===== src/rtl/spi_pkg.sv =====
// spi_pkg: shared FSM state encoding and SPI mode constants
// ({cpol,cpha}) for the multi-slave SPI master.
package spi_pkg;

  typedef enum logic [2:0] {
    IDLE,
    LEAD,
    XFER,
    TRAIL,
    DONE
  } spi_state_e;

  localparam logic [1:0] MODE0 = 2'b00;
  localparam logic [1:0] MODE1 = 2'b01;
  localparam logic [1:0] MODE2 = 2'b10;
  localparam logic [1:0] MODE3 = 2'b11;

endpackage


===== src/rtl/spi_master_multi_if.sv =====
// spi_master_multi_if: host request/response plus SPI pins.
// master = controller side, slave = host/bus-model side.
interface spi_master_multi_if #(
  parameter int DATA_WIDTH = 8,
  parameter int NUM_CS     = 2
);
  localparam int CSW = (NUM_CS > 1) ? $clog2(NUM_CS) : 1;

  logic                  start;
  logic [CSW-1:0]        cs_sel;
  logic                  cpol;
  logic                  cpha;
  logic [DATA_WIDTH-1:0] tx_data;
  logic [DATA_WIDTH-1:0] rx_data;
  logic                  busy;
  logic                  done;
  logic                  spi_clk;
  logic                  mosi;
  logic                  miso;
  logic [NUM_CS-1:0]     cs;

  modport master (
    input  start, cs_sel, cpol, cpha,
    input  tx_data, miso,
    output rx_data, busy, done,
    output spi_clk, mosi, cs
  );

  modport slave (
    output start, cs_sel, cpol, cpha,
    output tx_data, miso,
    input  rx_data, busy, done,
    input  spi_clk, mosi, cs
  );
endinterface


===== src/rtl/spi_clk_gen.sv =====
// spi_clk_gen: CLK_DIV half-period divider; ports clk, reset, en,
// idle_lvl in; spi_clk level and leading/trailing edge strobes out.
module spi_clk_gen #(
  parameter int CLK_DIV = 4
) (
  input  logic clk,
  input  logic reset,
  input  logic en,
  input  logic idle_lvl,
  output logic spi_clk,
  output logic leading_edge,
  output logic trailing_edge
);
  localparam int CW = $clog2(CLK_DIV);

  logic [CW-1:0] cnt_q, cnt_d;
  logic          sclk_q, sclk_d;
  logic          tick;

  // Strobes flag the cycle whose closing edge toggles spi_clk,
  // so the controller acts on the same edge the slave sees.
  assign tick = en && (cnt_q == CW'(CLK_DIV - 1));
  assign leading_edge  = tick && (sclk_q == idle_lvl);
  assign trailing_edge = tick && (sclk_q != idle_lvl);
  assign spi_clk = sclk_q;

  always_comb begin
    cnt_d  = '0;
    sclk_d = idle_lvl;
    if (en) begin
      cnt_d  = tick ? '0 : cnt_q + CW'(1);
      sclk_d = tick ? ~sclk_q : sclk_q;
    end
  end

  always_ff @(posedge clk) begin
    if (reset) begin
      cnt_q  <= '0;
      sclk_q <= 1'b0;
    end else begin
      cnt_q  <= cnt_d;
      sclk_q <= sclk_d;
    end
  end
endmodule


===== src/rtl/spi_master_multi.sv =====
// spi_master_multi: SPI master, modes 0-3, NUM_CS selects.
// Ports: clk, reset (sync, high), bus (master modport).
module spi_master_multi #(
  parameter int DATA_WIDTH = 8,
  parameter int CLK_DIV    = 4,
  parameter int NUM_CS     = 2
) (
  input  logic              clk,
  input  logic              reset,
  spi_master_multi_if.master bus
);
  import spi_pkg::*;

  localparam int CSW = (NUM_CS > 1) ? $clog2(NUM_CS) : 1;
  localparam int XFER_LEN = 2 * DATA_WIDTH * CLK_DIV;
  localparam int CNTW = $clog2(XFER_LEN);

  spi_state_e            state_q, state_d;
  logic [CNTW-1:0]       cnt_q, cnt_d;
  logic                  cpol_q, cpol_d;
  logic                  cpha_q, cpha_d;
  logic [CSW-1:0]        cs_sel_q, cs_sel_d;
  logic [DATA_WIDTH-1:0] tx_sh_q, tx_sh_d;
  logic [DATA_WIDTH-1:0] rx_sh_q, rx_sh_d;
  logic [DATA_WIDTH-1:0] rx_q, rx_d;
  logic                  mosi_q, mosi_d;
  logic                  busy_q, busy_d;
  logic                  done_q, done_d;
  logic [NUM_CS-1:0]     cs_q, cs_d;

  logic accept;
  logic sclk, lead_e, trail_e;
  logic shift_ev, samp_ev;

  assign accept = (state_q == IDLE) && bus.start;

  // Kept out of the main comb block: the clock
  // generator's idle level depends on cpol_d.
  assign cpol_d   = accept ? bus.cpol : cpol_q;
  assign cpha_d   = accept ? bus.cpha : cpha_q;
  assign cs_sel_d = accept ? bus.cs_sel : cs_sel_q;

  spi_clk_gen #(
    .CLK_DIV(CLK_DIV)
  ) u_clk_gen (
    .clk          (clk),
    .reset        (reset),
    .en           (state_q == XFER),
    .idle_lvl     (cpol_d),
    .spi_clk      (sclk),
    .leading_edge (lead_e),
    .trailing_edge(trail_e)
  );

  always_comb begin
    state_d  = state_q;
    cnt_d    = cnt_q + CNTW'(1);
    tx_sh_d  = tx_sh_q;
    rx_sh_d  = rx_sh_q;
    rx_d     = rx_q;
    mosi_d   = mosi_q;
    busy_d   = busy_q;
    done_d   = 1'b0;
    shift_ev = cpha_q ? lead_e : trail_e;
    samp_ev  = cpha_q ? trail_e : lead_e;

    unique case (state_q)
      IDLE: begin
        cnt_d  = '0;
        mosi_d = 1'b0;
        if (bus.start) begin
          state_d = LEAD;
          busy_d  = 1'b1;
          // CPHA=0 presents the MSB before the first edge;
          // CPHA=1 shifts it out on the first leading edge.
          if (bus.cpha) begin
            tx_sh_d = bus.tx_data;
          end else begin
            mosi_d  = bus.tx_data[DATA_WIDTH-1];
            tx_sh_d = bus.tx_data << 1;
          end
        end
      end
      LEAD: begin
        if (cnt_q == CNTW'(CLK_DIV - 1)) begin
          state_d = XFER;
          cnt_d   = '0;
        end
      end
      XFER: begin
        if (shift_ev) begin
          mosi_d  = tx_sh_q[DATA_WIDTH-1];
          tx_sh_d = tx_sh_q << 1;
        end
        if (samp_ev) begin
          rx_sh_d = {rx_sh_q[DATA_WIDTH-2:0], bus.miso};
        end
        if (cnt_q == CNTW'(XFER_LEN - 1)) begin
          state_d = TRAIL;
          cnt_d   = '0;
        end
      end
      TRAIL: begin
        if (cnt_q == CNTW'(CLK_DIV - 1)) begin
          state_d = DONE;
          cnt_d   = '0;
          busy_d  = 1'b0;
          done_d  = 1'b1;
          rx_d    = rx_sh_q;
          mosi_d  = 1'b0;
        end
      end
      DONE: begin
        state_d = IDLE;
        cnt_d   = '0;
      end
      default: begin
        state_d = IDLE;
        cnt_d   = '0;
      end
    endcase

    // Out-of-range selects match no bit, so all lines stay high.
    cs_d = '1;
    for (int i = 0; i < NUM_CS; i++) begin
      if ((state_d inside {LEAD, XFER, TRAIL}) &&
          (32'(cs_sel_d) == i)) begin
        cs_d[i] = 1'b0;
      end
    end
  end

  always_ff @(posedge clk) begin
    if (reset) begin
      state_q  <= IDLE;
      cnt_q    <= '0;
      cpol_q   <= 1'b0;
      cpha_q   <= 1'b0;
      cs_sel_q <= '0;
      tx_sh_q  <= '0;
      rx_sh_q  <= '0;
      rx_q     <= '0;
      mosi_q   <= 1'b0;
      busy_q   <= 1'b0;
      done_q   <= 1'b0;
      cs_q     <= '1;
    end else begin
      state_q  <= state_d;
      cnt_q    <= cnt_d;
      cpol_q   <= cpol_d;
      cpha_q   <= cpha_d;
      cs_sel_q <= cs_sel_d;
      tx_sh_q  <= tx_sh_d;
      rx_sh_q  <= rx_sh_d;
      rx_q     <= rx_d;
      mosi_q   <= mosi_d;
      busy_q   <= busy_d;
      done_q   <= done_d;
      cs_q     <= cs_d;
    end
  end

  assign bus.rx_data = rx_q;
  assign bus.busy    = busy_q;
  assign bus.done    = done_q;
  assign bus.spi_clk = sclk;
  assign bus.mosi    = mosi_q;
  assign bus.cs      = cs_q;
endmodule

===== src/flat_wrapper.sv =====
// flat-port wrapper written by rule: the top's interface ports become plain ports
module spi_master_multi_flat import spi_pkg::*;
#(
  parameter int DATA_WIDTH = 8,
  parameter int CLK_DIV    = 4,
  parameter int NUM_CS     = 2
)
  (clk, reset, bus_start, bus_cs_sel, bus_cpol, bus_cpha, bus_tx_data, bus_miso, bus_rx_data, bus_busy, bus_done, bus_spi_clk, bus_mosi, bus_cs);
  spi_master_multi_if #(.DATA_WIDTH(DATA_WIDTH), .NUM_CS(NUM_CS)) bus_i ();
  input  logic clk;
  input  logic reset;
  input wire logic [$bits(bus_i.start)-1:0] bus_start;
  input wire logic [$bits(bus_i.cs_sel)-1:0] bus_cs_sel;
  input wire logic [$bits(bus_i.cpol)-1:0] bus_cpol;
  input wire logic [$bits(bus_i.cpha)-1:0] bus_cpha;
  input wire logic [$bits(bus_i.tx_data)-1:0] bus_tx_data;
  input wire logic [$bits(bus_i.miso)-1:0] bus_miso;
  output wire logic [$bits(bus_i.rx_data)-1:0] bus_rx_data;
  output wire logic [$bits(bus_i.busy)-1:0] bus_busy;
  output wire logic [$bits(bus_i.done)-1:0] bus_done;
  output wire logic [$bits(bus_i.spi_clk)-1:0] bus_spi_clk;
  output wire logic [$bits(bus_i.mosi)-1:0] bus_mosi;
  output wire logic [$bits(bus_i.cs)-1:0] bus_cs;
  assign bus_i.start = bus_start;
  assign bus_i.cs_sel = bus_cs_sel;
  assign bus_i.cpol = bus_cpol;
  assign bus_i.cpha = bus_cpha;
  assign bus_i.tx_data = bus_tx_data;
  assign bus_i.miso = bus_miso;
  assign bus_rx_data = bus_i.rx_data;
  assign bus_busy = bus_i.busy;
  assign bus_done = bus_i.done;
  assign bus_spi_clk = bus_i.spi_clk;
  assign bus_mosi = bus_i.mosi;
  assign bus_cs = bus_i.cs;
  spi_master_multi #(.DATA_WIDTH(DATA_WIDTH), .CLK_DIV(CLK_DIV), .NUM_CS(NUM_CS)) u_core (.clk(clk), .reset(reset), .bus(bus_i));
endmodule

===== config.mk =====
export PLATFORM = ihp-sg13g2
export DESIGN_NAME = spi_master_multi_flat
export DESIGN_NICKNAME = d
export VERILOG_FILES = /design/src/rtl/spi_pkg.sv /design/src/rtl/spi_master_multi_if.sv /design/src/rtl/spi_clk_gen.sv /design/src/rtl/spi_master_multi.sv /design/src/flat_wrapper.sv
export SDC_FILE = /design/constraint.sdc
export NUM_CORES = 1
export LEC_CHECK = 0
export ABC_AREA = 0
export BUFFER_PORTS_ARGS = -buffer_cell sg13g2_buf_2
export CAP_MARGIN = 15
export CORE_ASPECT_RATIO = 2
export CORE_MARGIN = 20
export CORE_UTILIZATION = 30
export CTS_CLUSTER_SIZE = 4
export DETAILED_ROUTE_END_ITERATION = 10
export SYNTH_ARGS = -nofsm -noshare
export SYNTH_HDL_FRONTEND = slang
export SYNTH_HIERARCHICAL = 1
export SYNTH_SLANG_ARGS = --single-unit

===== constraint.sdc =====
create_clock -name clk -period 2.4 [get_ports clk]
set_clock_uncertainty 0.2 [all_clocks]
set_input_delay 0.12 -clock clk [delete_from_list [all_inputs] [get_ports clk]]
set_output_delay 0.12 -clock clk [all_outputs]
set_load 0.03 [all_outputs]

==> results of run 1 <==
[stage by stage]
step,util,power (mW),hold slack [ns]
final,0.3606,1.568,0.02138
after global routing,0.3606,1.622,0.01498
after CTS,0.3606,1.583,0.01006
after detailed placement,0.3432,1.117,0.06866
after global placement,0.3432,1.115,0.06400
after floorplan,-,1.090,0.04094
[final timing paths]
check / slack [ns] / endpoint / start
setup reg to reg: 0.32 / u_core/tx_sh_q[3]$_SDFFE_PP0P_ / u_core/state_q[1]$_SDFF_PP0_
hold / removal: 0.02 / u_core/rx_sh_q[0]$_SDFFE_PP0P_ / bus_miso
hold reg to reg: 0.08 / u_core/cnt_q[0]$_SDFF_PP0_ / u_core/cnt_q[0]$_SDFF_PP0_
setup / recovery: 0.32 / u_core/tx_sh_q[3]$_SDFFE_PP0P_ / u_core/state_q[1]$_SDFF_PP0_
[sequential cells by signal, indices dropped and copies added (netlist names)]
signal / count
u_core/cpha_q: 1
u_core/state_q: 3
u_core/tx_sh_q: 8
u_core/u_clk_gen/cnt_q: 2
u_core/cs_sel_q: 1
u_core/u_clk_gen/spi_clk: 1
u_core/bus.mosi: 1
u_core/bus.rx_data: 8
u_core/bus.cs: 2
u_core/rx_sh_q: 8
u_core/bus.busy: 1
u_core/cnt_q: 6
u_core/bus.done: 1
u_core/cpol_q: 1
[cell type report]
cell class	instances	area share
Sequential cell	44	0.4454
Multi-Input combinational cell	148	0.3510
Timing Repair Buffer	47	0.08099
Tie cell	44	0.06599
Clock buffer	9	0.04387
Inverter	7	0.008249
Clock inverter	4	0.004499
[worst max-delay path, delay by kind of cell, from the launching register on]
family / cells / cell delay (ns)
compound gates: 3 / 0.40
buf+inv: 2 / 0.36
mux: 2 / 0.34
simple gates: 2 / 0.29
flops: 1 / 0.24
xor+xnor: 1 / 0.12
[cell usage in the layout (no fill, tap or decap), drive strengths merged]
cell type  count
and2          21
nor2b         10
buf           56
nand4          3
nand3          6
tiehi         44
nand2          3
or4            7
inv           11
and4           1
nand3b         1
xnor2          5
a221oi         8
nor2          19
dfrbpq        44
or3            1
xor2           4
o21ai         10
nor4           3
nand2b         4
a21oi         12
nor3           8
mux2          22
[power by group]
| group | switching, mW | internal (mW) |
|---|---|---|
| Combinational | 0.0533 | 0.0359 |
| Clock | 0.179 | 0.280 |
| Sequential | 0.00737 | 1.01 |
[cells by family after synthesis]
family	after synthesis	share of synthesized area
DFF	44	0.5238
muxes	22	0.09832
and+or+nand+nor	87	0.2059
AOI/OAI and AO/OA	30	0.07672
xor gates and xnor gates	9	0.03175
buffers and inverters	21	0.05996
other	2	0.003527
[per-layer routing]
metal	vias to the layer above	global-route usage
Metal1	915	-
Metal2	765	0.1318
Metal3	41	0.04734
Metal4	0	0
Metal5	-	0
==> summary.txt, run 1 <==
Max incr delay on CP: 0.24 ns
Dpl hpwl: 5.757 mm
Fmax: 479.9 MHz
Inst Count DP: 290
Final min period: 2.084 ns
Hold-fix buffers, CTS: 0
CTS H-tree depth: 3
Pwr dens: 324.1 nW/um2
Primary FF master, synth: dfrbpq_1
DR WL Metal3: 2.350 mm
RSZ-0062 raised after global routing: false
Iteration-0 DRC count of the detailed router: 94
First-pass DRT Iterations: 4
Reg clk slew, reported paths: 0.03 ns
Metal2 Wirelength: 4.348 mm
Sequential share of the synthesized area: 0.5238
Highest Signal Layer: Metal4
Crit end category: flop
Root buf cell: buf_8
Synth top cells by count: 44 x dfrbpq_1, 21 x and2_1, 19 x mux2_1, 19 x nor2_1, 12 x a21oi_1
Final hold vios: 0
Remaining Overflow, GRT: 0
First-pass GRT wire length: 11.32 mm
Number of max-fanout violations in the final report: 0
Post-synthesis register bit count: 44
Area added between synthesis and finish: 17.59%
Worst Max-Slew Pin Slew: 0.3070 ns
Share of layout cells above drive strength 1: 0.1551
Final WS setup: 0.3161 ns
Total track usage: 0.04172
Peak supply drop: 2.152 mV
Syn Std Cell Area: 4115 um2
Post-route ant nets: 0
Pre-CTS worst setup slack: 0.3316 ns
Count of pins over their slew limit: 0
Metal4 wire len: 357 um
Crit path cell chain: nor4_2 -> mux2_1 -> xor2_1 -> nor2b_1 -> mux2_1 -> o21ai_1 -> buf_1 -> buf_1 -> o21ai_1 -> a21oi_1
Clock tree buffer depth: 2
Average cell area after synthesis: 19.14 um2
Dominant cell type by area after synthesis: dfrbpq_1
Finished Layout Cells: 303
Taps Inserted: 0
Final wirelength: 7.056 mm
CTS tree: built
Final nets: 316
Vias: 1,721
Initial antenna violation count: 0
Worst R2R Path Depth: 10
Later-pin clock latency in the skew report: 0.17 ns
Max-cap viol count: 0
Status: finished clean
Final setup vio count: 0
CTS Buf Count: 9
Cell area after layout: 4839 um2
Number of remaining DRC errors: 0
# fillers: 871
Count leader, synth: dfrbpq_1
Worst setup path class: flop to flop
Vias per cell: 5.680
Synth cell types: 33
Setup tns final: 0 ns
Die ar.: 25,250 um2
DP Area: 4605 um2
Area share of the largest cell type after synthesis: 0.5238
CP required: 2.24 ns
Cts repair resizes: 0
Core box area: 13,420 um2
Worst setup SP type: flop
Die Wd: 122.8 um
Arrival @ worst endpoint: 1.92 ns
Largest net degree at the start of global routing: 9
WL/cell: 23.29 um
FP Rows: 43
Gpl congestion: 0.5090
Leakage: 555.7 nW
Hold crit path type: input port to flop
Area contributors post-synth: dfrbpq_1 52%, mux2_1 8.4%, and2_1 4.6%, nor2_1 3.4%, a221oi_1 2.8%
Seq. cell area: 2156 um2
Slowest CP cell: dfrbpq_1
Number of buffers inserted by port buffering: 28
Crit-path max FO: 8
Vias in the first global route: 1,707
Area used by multi-input combinational logic: 1698 um2
N_diodes: 0
Cells after synthesis: 215
Die Y: 205.6 um
Tcrit/Tclk final: 0.8683
I/O pins: 29
CTS Sinks: 44
Yosys Warn Count: 5
Slew HR: 0.8775
Hold Crit Depth: 3
Post-CTS Setup Repair Bufs: 0
Starting density of the core: 0.3067
Note: power is estimated with default switching activity, not from simulation.
==> run 2: changes to the inputs <==
- CORE_ASPECT_RATIO: 2 -> default
- CORE_UTILIZATION: 30 -> 58
- PLACE_DENSITY: default -> 0.82
==> summary.txt, run 2 (synthesized netlist as in run 1, its figures left out) <==
Status: finished clean
Switch share: 0.1551 (+0.002216)
Hold crit path type: input port to flop
Remaining Overflow, GRT: 0 (unchanged)
Slew HR: 0.8922 (+0.01465)
Iteration-0 DRC count of the detailed router: 155 (+65%)
N_diodes: 0 (unchanged)
Core box area: 6668 um2 (-50%)
Final wirelength: 6.453 mm (-8.5%)
Starting density of the core: 0.6171 (+0.3105)
R2r setup slk: 0.43 ns (+0.12 ns)
Max incr delay on CP: 0.25 ns (about the same)
DR WL Metal3: 2.748 mm (+17%)
Clock tree buffer depth: 2 (unchanged)
CTS Sinks: 44 (unchanged)
Peak supply drop: 1.660 mV (-23%)
First-pass GRT wire length: 10.32 mm (-8.8%)
Root buf cell: buf_4
Largest net degree at the start of global routing: 9 (unchanged)
Seq. cell area: 2156 um2 (unchanged)
CTS H-tree depth: 3 (unchanged)
Kind of cell adding the most delay to the critical path: simple AND/OR/NAND/NOR gates
Crit-path max FO: 8 (unchanged)
Clock power share: 0.214 (-0.079)
Post-layout power: 1.411 mW (-10%)
Worst Max-Slew Pin Slew: 0.2703 ns (-0.03673 ns)
Count of pins over their slew limit: 0 (unchanged)
Metal4 wire len: 244 um (-32%)
Taps Inserted: 0 (unchanged)
Crit path cell chain: nor4_2 -> mux2_1 -> xor2_1 -> nor2b_1 -> mux2_1 -> o21ai_1 -> buf_1 -> or4_1 -> a21oi_1
Total track usage: 0.05872 (+0.01701)
Max-cap viol count: 0 (unchanged)
Setup tns final: 0 ns (unchanged)
Switching pwr: 0.2187 mW (-8.7%)
Pwr dens: 290.5 nW/um2 (-10%)
Final min period: 1.968 ns (-0.1163 ns)
I/O pins: 29 (unchanged)
Initial antenna violation count: 0 (unchanged)
Metal2 Wirelength: 3.460 mm (-20%)
Final nets: 322 (+1.9%)
Reg power frac: 0.720 (+0.070)
Area used by multi-input combinational logic: 1698 um2 (unchanged)
Number of buffers inserted by port buffering: 28 (unchanged)
Die Y: 124.2 um (-40%)
CP required: 2.30 ns (+0.06 ns)
Most frequent cells in the layout: 44 x dfrbpq_1, 44 x tiehi, 28 x buf_2, 21 x and2_1
Final setup vio count: 0 (unchanged)
Fin Hold WS: 0.01177 ns (-0.009617 ns)
Fmax: 508.2 MHz (+5.9%)
Reg clk slew, reported paths: 0.05 ns (+0.02 ns)
Gpl congestion: 0.4897 (-3.8%)
Post-route ant nets: 0 (unchanged)
Vias per cell: 5.476 (-3.6%)
Number of remaining DRC errors: 0 (unchanged)
Die Wd: 124.2 um (+1.2%)
Dpl hpwl: 5.003 mm (-13%)
Combinational share of power: 0.067 (+0.010)
Worst setup SP type: flop
Slowest CP cell: dfrbpq_1
Die ar.: 15,430 um2 (-39%)
Crit end category: flop
# fillers: 299 (-66%)
CTS tree: built
Later-pin clock latency in the skew report: 0.22 ns (+0.05 ns)
Worst setup path class: flop to flop
Tcrit/Tclk final: 0.8199 (-0.04844)
FP Rows: 21 (-51%)
Share of layout cells above drive strength 1: 0.1521 (-0.003012)
Leakage: 140.3 nW (-75%)
RSZ-0062 raised after global routing: false
Crit path buffers/inverters: 1 (-1)
Final hold vios: 0 (unchanged)
Vias in the first global route: 1,763 (+3.3%)
Number of max-fanout violations in the final report: 0 (unchanged)
WL/cell: 20.88 um (-10%)
CTS Buf Count: 9 (unchanged)
First-pass DRT Iterations: 4 (unchanged)
Internal: 1.192 mW (-10%)
Arrival @ worst endpoint: 1.87 ns (-0.05 ns)
Post-CTS Setup Repair Bufs: 0 (unchanged)
Area added between synthesis and finish: 17.99%
Vias: 1,692 (-1.7%)
Most used cell, CP: mux2_1
## run 2: per-stage QoR
step	setup slack [ns]	util	area, um2	std cells
final	0.4323	0.7282	4855	309
after global routing	0.2787	0.7282	4855	309
after CTS	0.4485	0.7282	4855	309
after detailed placement	0.4566	0.6906	4605	290
after global placement	0.5438	0.6906	4605	290
after floorplan	0.5655	-	4420	257
## run 2: worst register-to-register path, stage by stage, from the launching register on
cell,delay [ns]
dfrbpq_1,0.25
nor4_2,0.20
mux2_1,0.22
xor2_1,0.10
nor2b_1,0.14
mux2_1,0.12
o21ai_1,0.14
buf_1,0.17
or4_1,0.23
a21oi_1,0.07
## run 2: what timing repair did
item / in CTS / in global routing
endpoints found under the hold margin: 11 / 0
resized for setup: 0 / 0
hold buffers: 6 / 0
## run 2: layout make-up
class | instances | area share
Sequential cell | 44 | 0.4439
Multi-Input combinational cell | 148 | 0.3498
Timing Repair Buffer | 53 | 0.1009
Tie cell | 44 | 0.06577
Clock buffer | 9 | 0.02691
Inverter | 7 | 0.008221
Clock inverter | 4 | 0.004484
## run 2: layer usage
layer | global-route usage | part of all wire | up-vias
Metal1 | - | - | 925
Metal2 | 0.1503 | 0.54 | 727
Metal3 | 0.08910 | 0.43 | 40
Metal4 | 0.003630 | 0.038 | 0
Metal5 | 0 | 0 | -
## run 2: power by group through the flow
stage | Clock [mW] | Sequential (mW) | Combinational, mW
final | 0.301 | 1.02 | 0.0941
after global routing | 0.333 | 1.02 | 0.104
after CTS | 0.309 | 1.01 | 0.0928
after detailed placement | 0 | 1.03 | 0.0866
after global placement | 0 | 1.03 | 0.0849
after floorplan | 0 | 1.03 | 0.0601
## run 2: path summary, 6_finish.rpt
kind,depth (start not counted),from,end
hold / removal,4,bus_start,u_core/bus.mosi$_SDFFE_PP0P_
setup / recovery,9,u_core/state_q[1]$_SDFF_PP0_,u_core/tx_sh_q[7]$_SDFFE_PP0P_
setup reg to reg,9,u_core/state_q[1]$_SDFF_PP0_,u_core/tx_sh_q[7]$_SDFFE_PP0P_
hold reg to reg,1,u_core/cnt_q[0]$_SDFF_PP0_,u_core/cnt_q[0]$_SDFF_PP0_
==> run 3: changes to the inputs <==
- clock period: 2.4 -> 1.85 ns (I/O delays scaled with it)
==> summary.txt, run 3 (synthesized netlist as in run 1, its figures left out) <==
Dpl hpwl: 5.106 mm (+2.1%)
I/O pins: 29 (unchanged)
Worst setup path class: flop to flop
Final hold vios: 0 (unchanged)
Worst R2R Path Depth: 10 (+1)
CTS H-tree depth: 3 (unchanged)
Die ar.: 15,430 um2 (unchanged)
First-pass GRT wire length: 10.82 mm (+4.8%)
Vias per cell: 5.316 (-2.9%)
Most frequent cells in the layout: 44 x tiehi, 43 x dfrbpq_1, 32 x buf_2, 27 x buf_1, 21 x and2_1
First-pass DRT Iterations: 4 (unchanged)
Taps Inserted: 0 (unchanged)
Finished Layout Cells: 326 (+5.5%)
Seq. cell area: 2157 um2 (about the same)
Internal: 1.557 mW (+31%)
Combinational share of power: 0.075 (+0.008)
# fillers: 288 (-3.7%)
Switching pwr: 0.2946 mW (+35%)
Count of pins over their slew limit: 0 (unchanged)
Worst Max-Slew Pin Slew: 0.2411 ns (-0.02924 ns)
FP Rows: 21 (unchanged)
Max-cap viol count: 0 (unchanged)
Crit end category: flop
Leakage: 132.0 nW (-5.9%)
Peak supply drop: 3.391 mV (+100%)
Area added between synthesis and finish: 22.57%
Iteration-0 DRC count of the detailed router: 106 (-32%)
Tcrit/Tclk final: 0.9739 (+0.1540)
CP required: 1.75 ns (-0.55 ns)
Hold Crit Depth: 4 (unchanged)
Pwr dens: 367.1 nW/um2 (+26%)
CTS Buf Count: 9 (unchanged)
Setup tns final: 0 ns (unchanged)
Final nets: 339 (+5.3%)
N_diodes: 0 (unchanged)
RSZ-0062 raised after global routing: true
Number of max-fanout violations in the final report: 0 (unchanged)
Number of remaining DRC errors: 0 (unchanged)
DP Area: 4647 um2 (+0.91%)
Reg clk slew, reported paths: 0.05 ns (about the same)
CTS tree: built
Reg power frac: 0.710 (-0.010)
Crit Reg-Reg Endpoint: u_core/tx_sh_q[3]$_SDFFE_PP0P_
Arrival @ worst endpoint: 1.70 ns (-0.17 ns)
Post-route ant nets: 0 (unchanged)
Clock power share: 0.215 (about the same)
HP Start: bus_tx_data[5]
Status: finished clean
Remaining Overflow, GRT: 0 (unchanged)
R2r setup slk: 0.05 ns (-0.38 ns)
Later-pin clock latency in the skew report: 0.23 ns (about the same)
Final wirelength: 6.844 mm (+6.1%)
Fmax: 555.0 MHz (+9.2%)
Core box area: 6668 um2 (unchanged)
WL/cell: 20.99 um (+0.53%)
Hold crit path type: input port to flop
Gpl congestion: 0.4908 (+0.22%)
Inst Count DP: 295 (+1.7%)
Number of buffers inserted by port buffering: 28 (unchanged)
Worst setup SP type: flop
WHS Endpoint: u_core/tx_sh_q[5]$_SDFFE_PP0P_
Final setup vio count: 0 (unchanged)
Leading cell type in the layout, fill and taps excluded: tiehi
Starting density of the core: 0.6171 (unchanged)
Total track usage: 0.06290 (+0.004181)
Crit-path max FO: 8 (unchanged)
Die Y: 124.2 um (unchanged)
Area used by multi-input combinational logic: 1711 um2 (+0.75%)
Cell area after layout: 5044 um2 (+3.9%)
Die Wd: 124.2 um (unchanged)
Slew HR: 0.9039 (+0.01166)
Share of layout cells above drive strength 1: 0.1718 (+0.01968)
Root buf cell: buf_4
Initial antenna violation count: 0 (unchanged)
Vias: 1,733 (+2.4%)
Switch share: 0.1591 (+0.004035)
Post-layout power: 1.852 mW (+31%)
Vias in the first global route: 1,785 (+1.2%)
Largest net degree at the start of global routing: 9 (unchanged)
Final min period: 1.802 ns (-0.1660 ns)
CTS Sinks: 44 (unchanged)
Fin Hold WS: 0.01368 ns (+0.001911 ns)
Clock tree buffer depth: 2 (unchanged)
Worst r2r src: u_core/state_q[1]$_SDFF_PP0_
[run 3: routing by layer]
metal / routed length [um] / GRT usage
Metal3: 2841 / 0.08979
Metal2: 3835 / 0.1703
Metal4: 167 / 0.002117
Metal5: 0 / 0
[run 3: how the worst max path moves through the flow]
stage                                             from                             end  slack (ns)  cells after the start
final                     u_core/state_q[1]$_SDFF_PP0_  u_core/tx_sh_q[3]$_SDFFE_PP0P_        0.05                     10
after detailed placement  u_core/state_q[2]$_SDFF_PP0_  u_core/tx_sh_q[4]$_SDFFE_PP0P_        0.03                     10
after CTS                 u_core/state_q[1]$_SDFF_PP0_  u_core/tx_sh_q[4]$_SDFFE_PP0P_       0.006                     10
after global routing      u_core/state_q[1]$_SDFF_PP0_  u_core/tx_sh_q[4]$_SDFFE_PP0P_       -0.04                     10
after global placement    u_core/state_q[2]$_SDFF_PP0_  u_core/tx_sh_q[7]$_SDFFE_PP0P_        0.13                      9
after floorplan           u_core/state_q[1]$_SDFF_PP0_  u_core/tx_sh_q[0]$_SDFFE_PP0P_        0.02                     10
[run 3: critical path, cell delays in order, from the launching register on]
cell,delay (ns)
dfrbpq_2,0.19
nor4_2,0.17
mux2_1,0.22
xor2_1,0.13
nor2b_2,0.11
mux2_1,0.11
o21ai_1,0.15
buf_2,0.16
buf_2,0.09
o21ai_1,0.07
a21oi_1,0.07
[run 3: repair_timing]
item                                    CTS  global route
setup buffers                             0             8
endpoints found under the setup margin    0            14
hold buffers                             10             0
endpoints found under the hold margin    17             0
gates resized for setup                   0             7
[run 3: cell type report]
type | count | share of cell area
clock buffer | 9 | 0.02590
tie | 44 | 0.06331
timing repair buffer | 70 | 0.1317
inverter | 7 | 0.007914
multi-input combinational | 148 | 0.3392
clock inverter | 4 | 0.004317
sequential | 44 | 0.4277
[run 3: power by group through the flow]
stage          Sequential, mW  Combinational, mW  Clock, mW
2_1_floorplan            1.34             0.0779          0
3_3_place_gp             1.33              0.114          0
3_5_place_dp             1.33              0.116          0
4_1_cts                  1.32              0.128      0.404
5_1_grt                  1.32              0.153      0.443
6_report                 1.32              0.138      0.398
[run 3: metrics by stage]
stage / setup slack (ns) / utilization
final: 0.04836 / 0.7565
after global routing: -0.03670 / 0.7565
after CTS: 0.005752 / 0.7442
after detailed placement: 0.02635 / 0.6969
after global placement: 0.1339 / 0.6969
after floorplan: 0.01551 / -
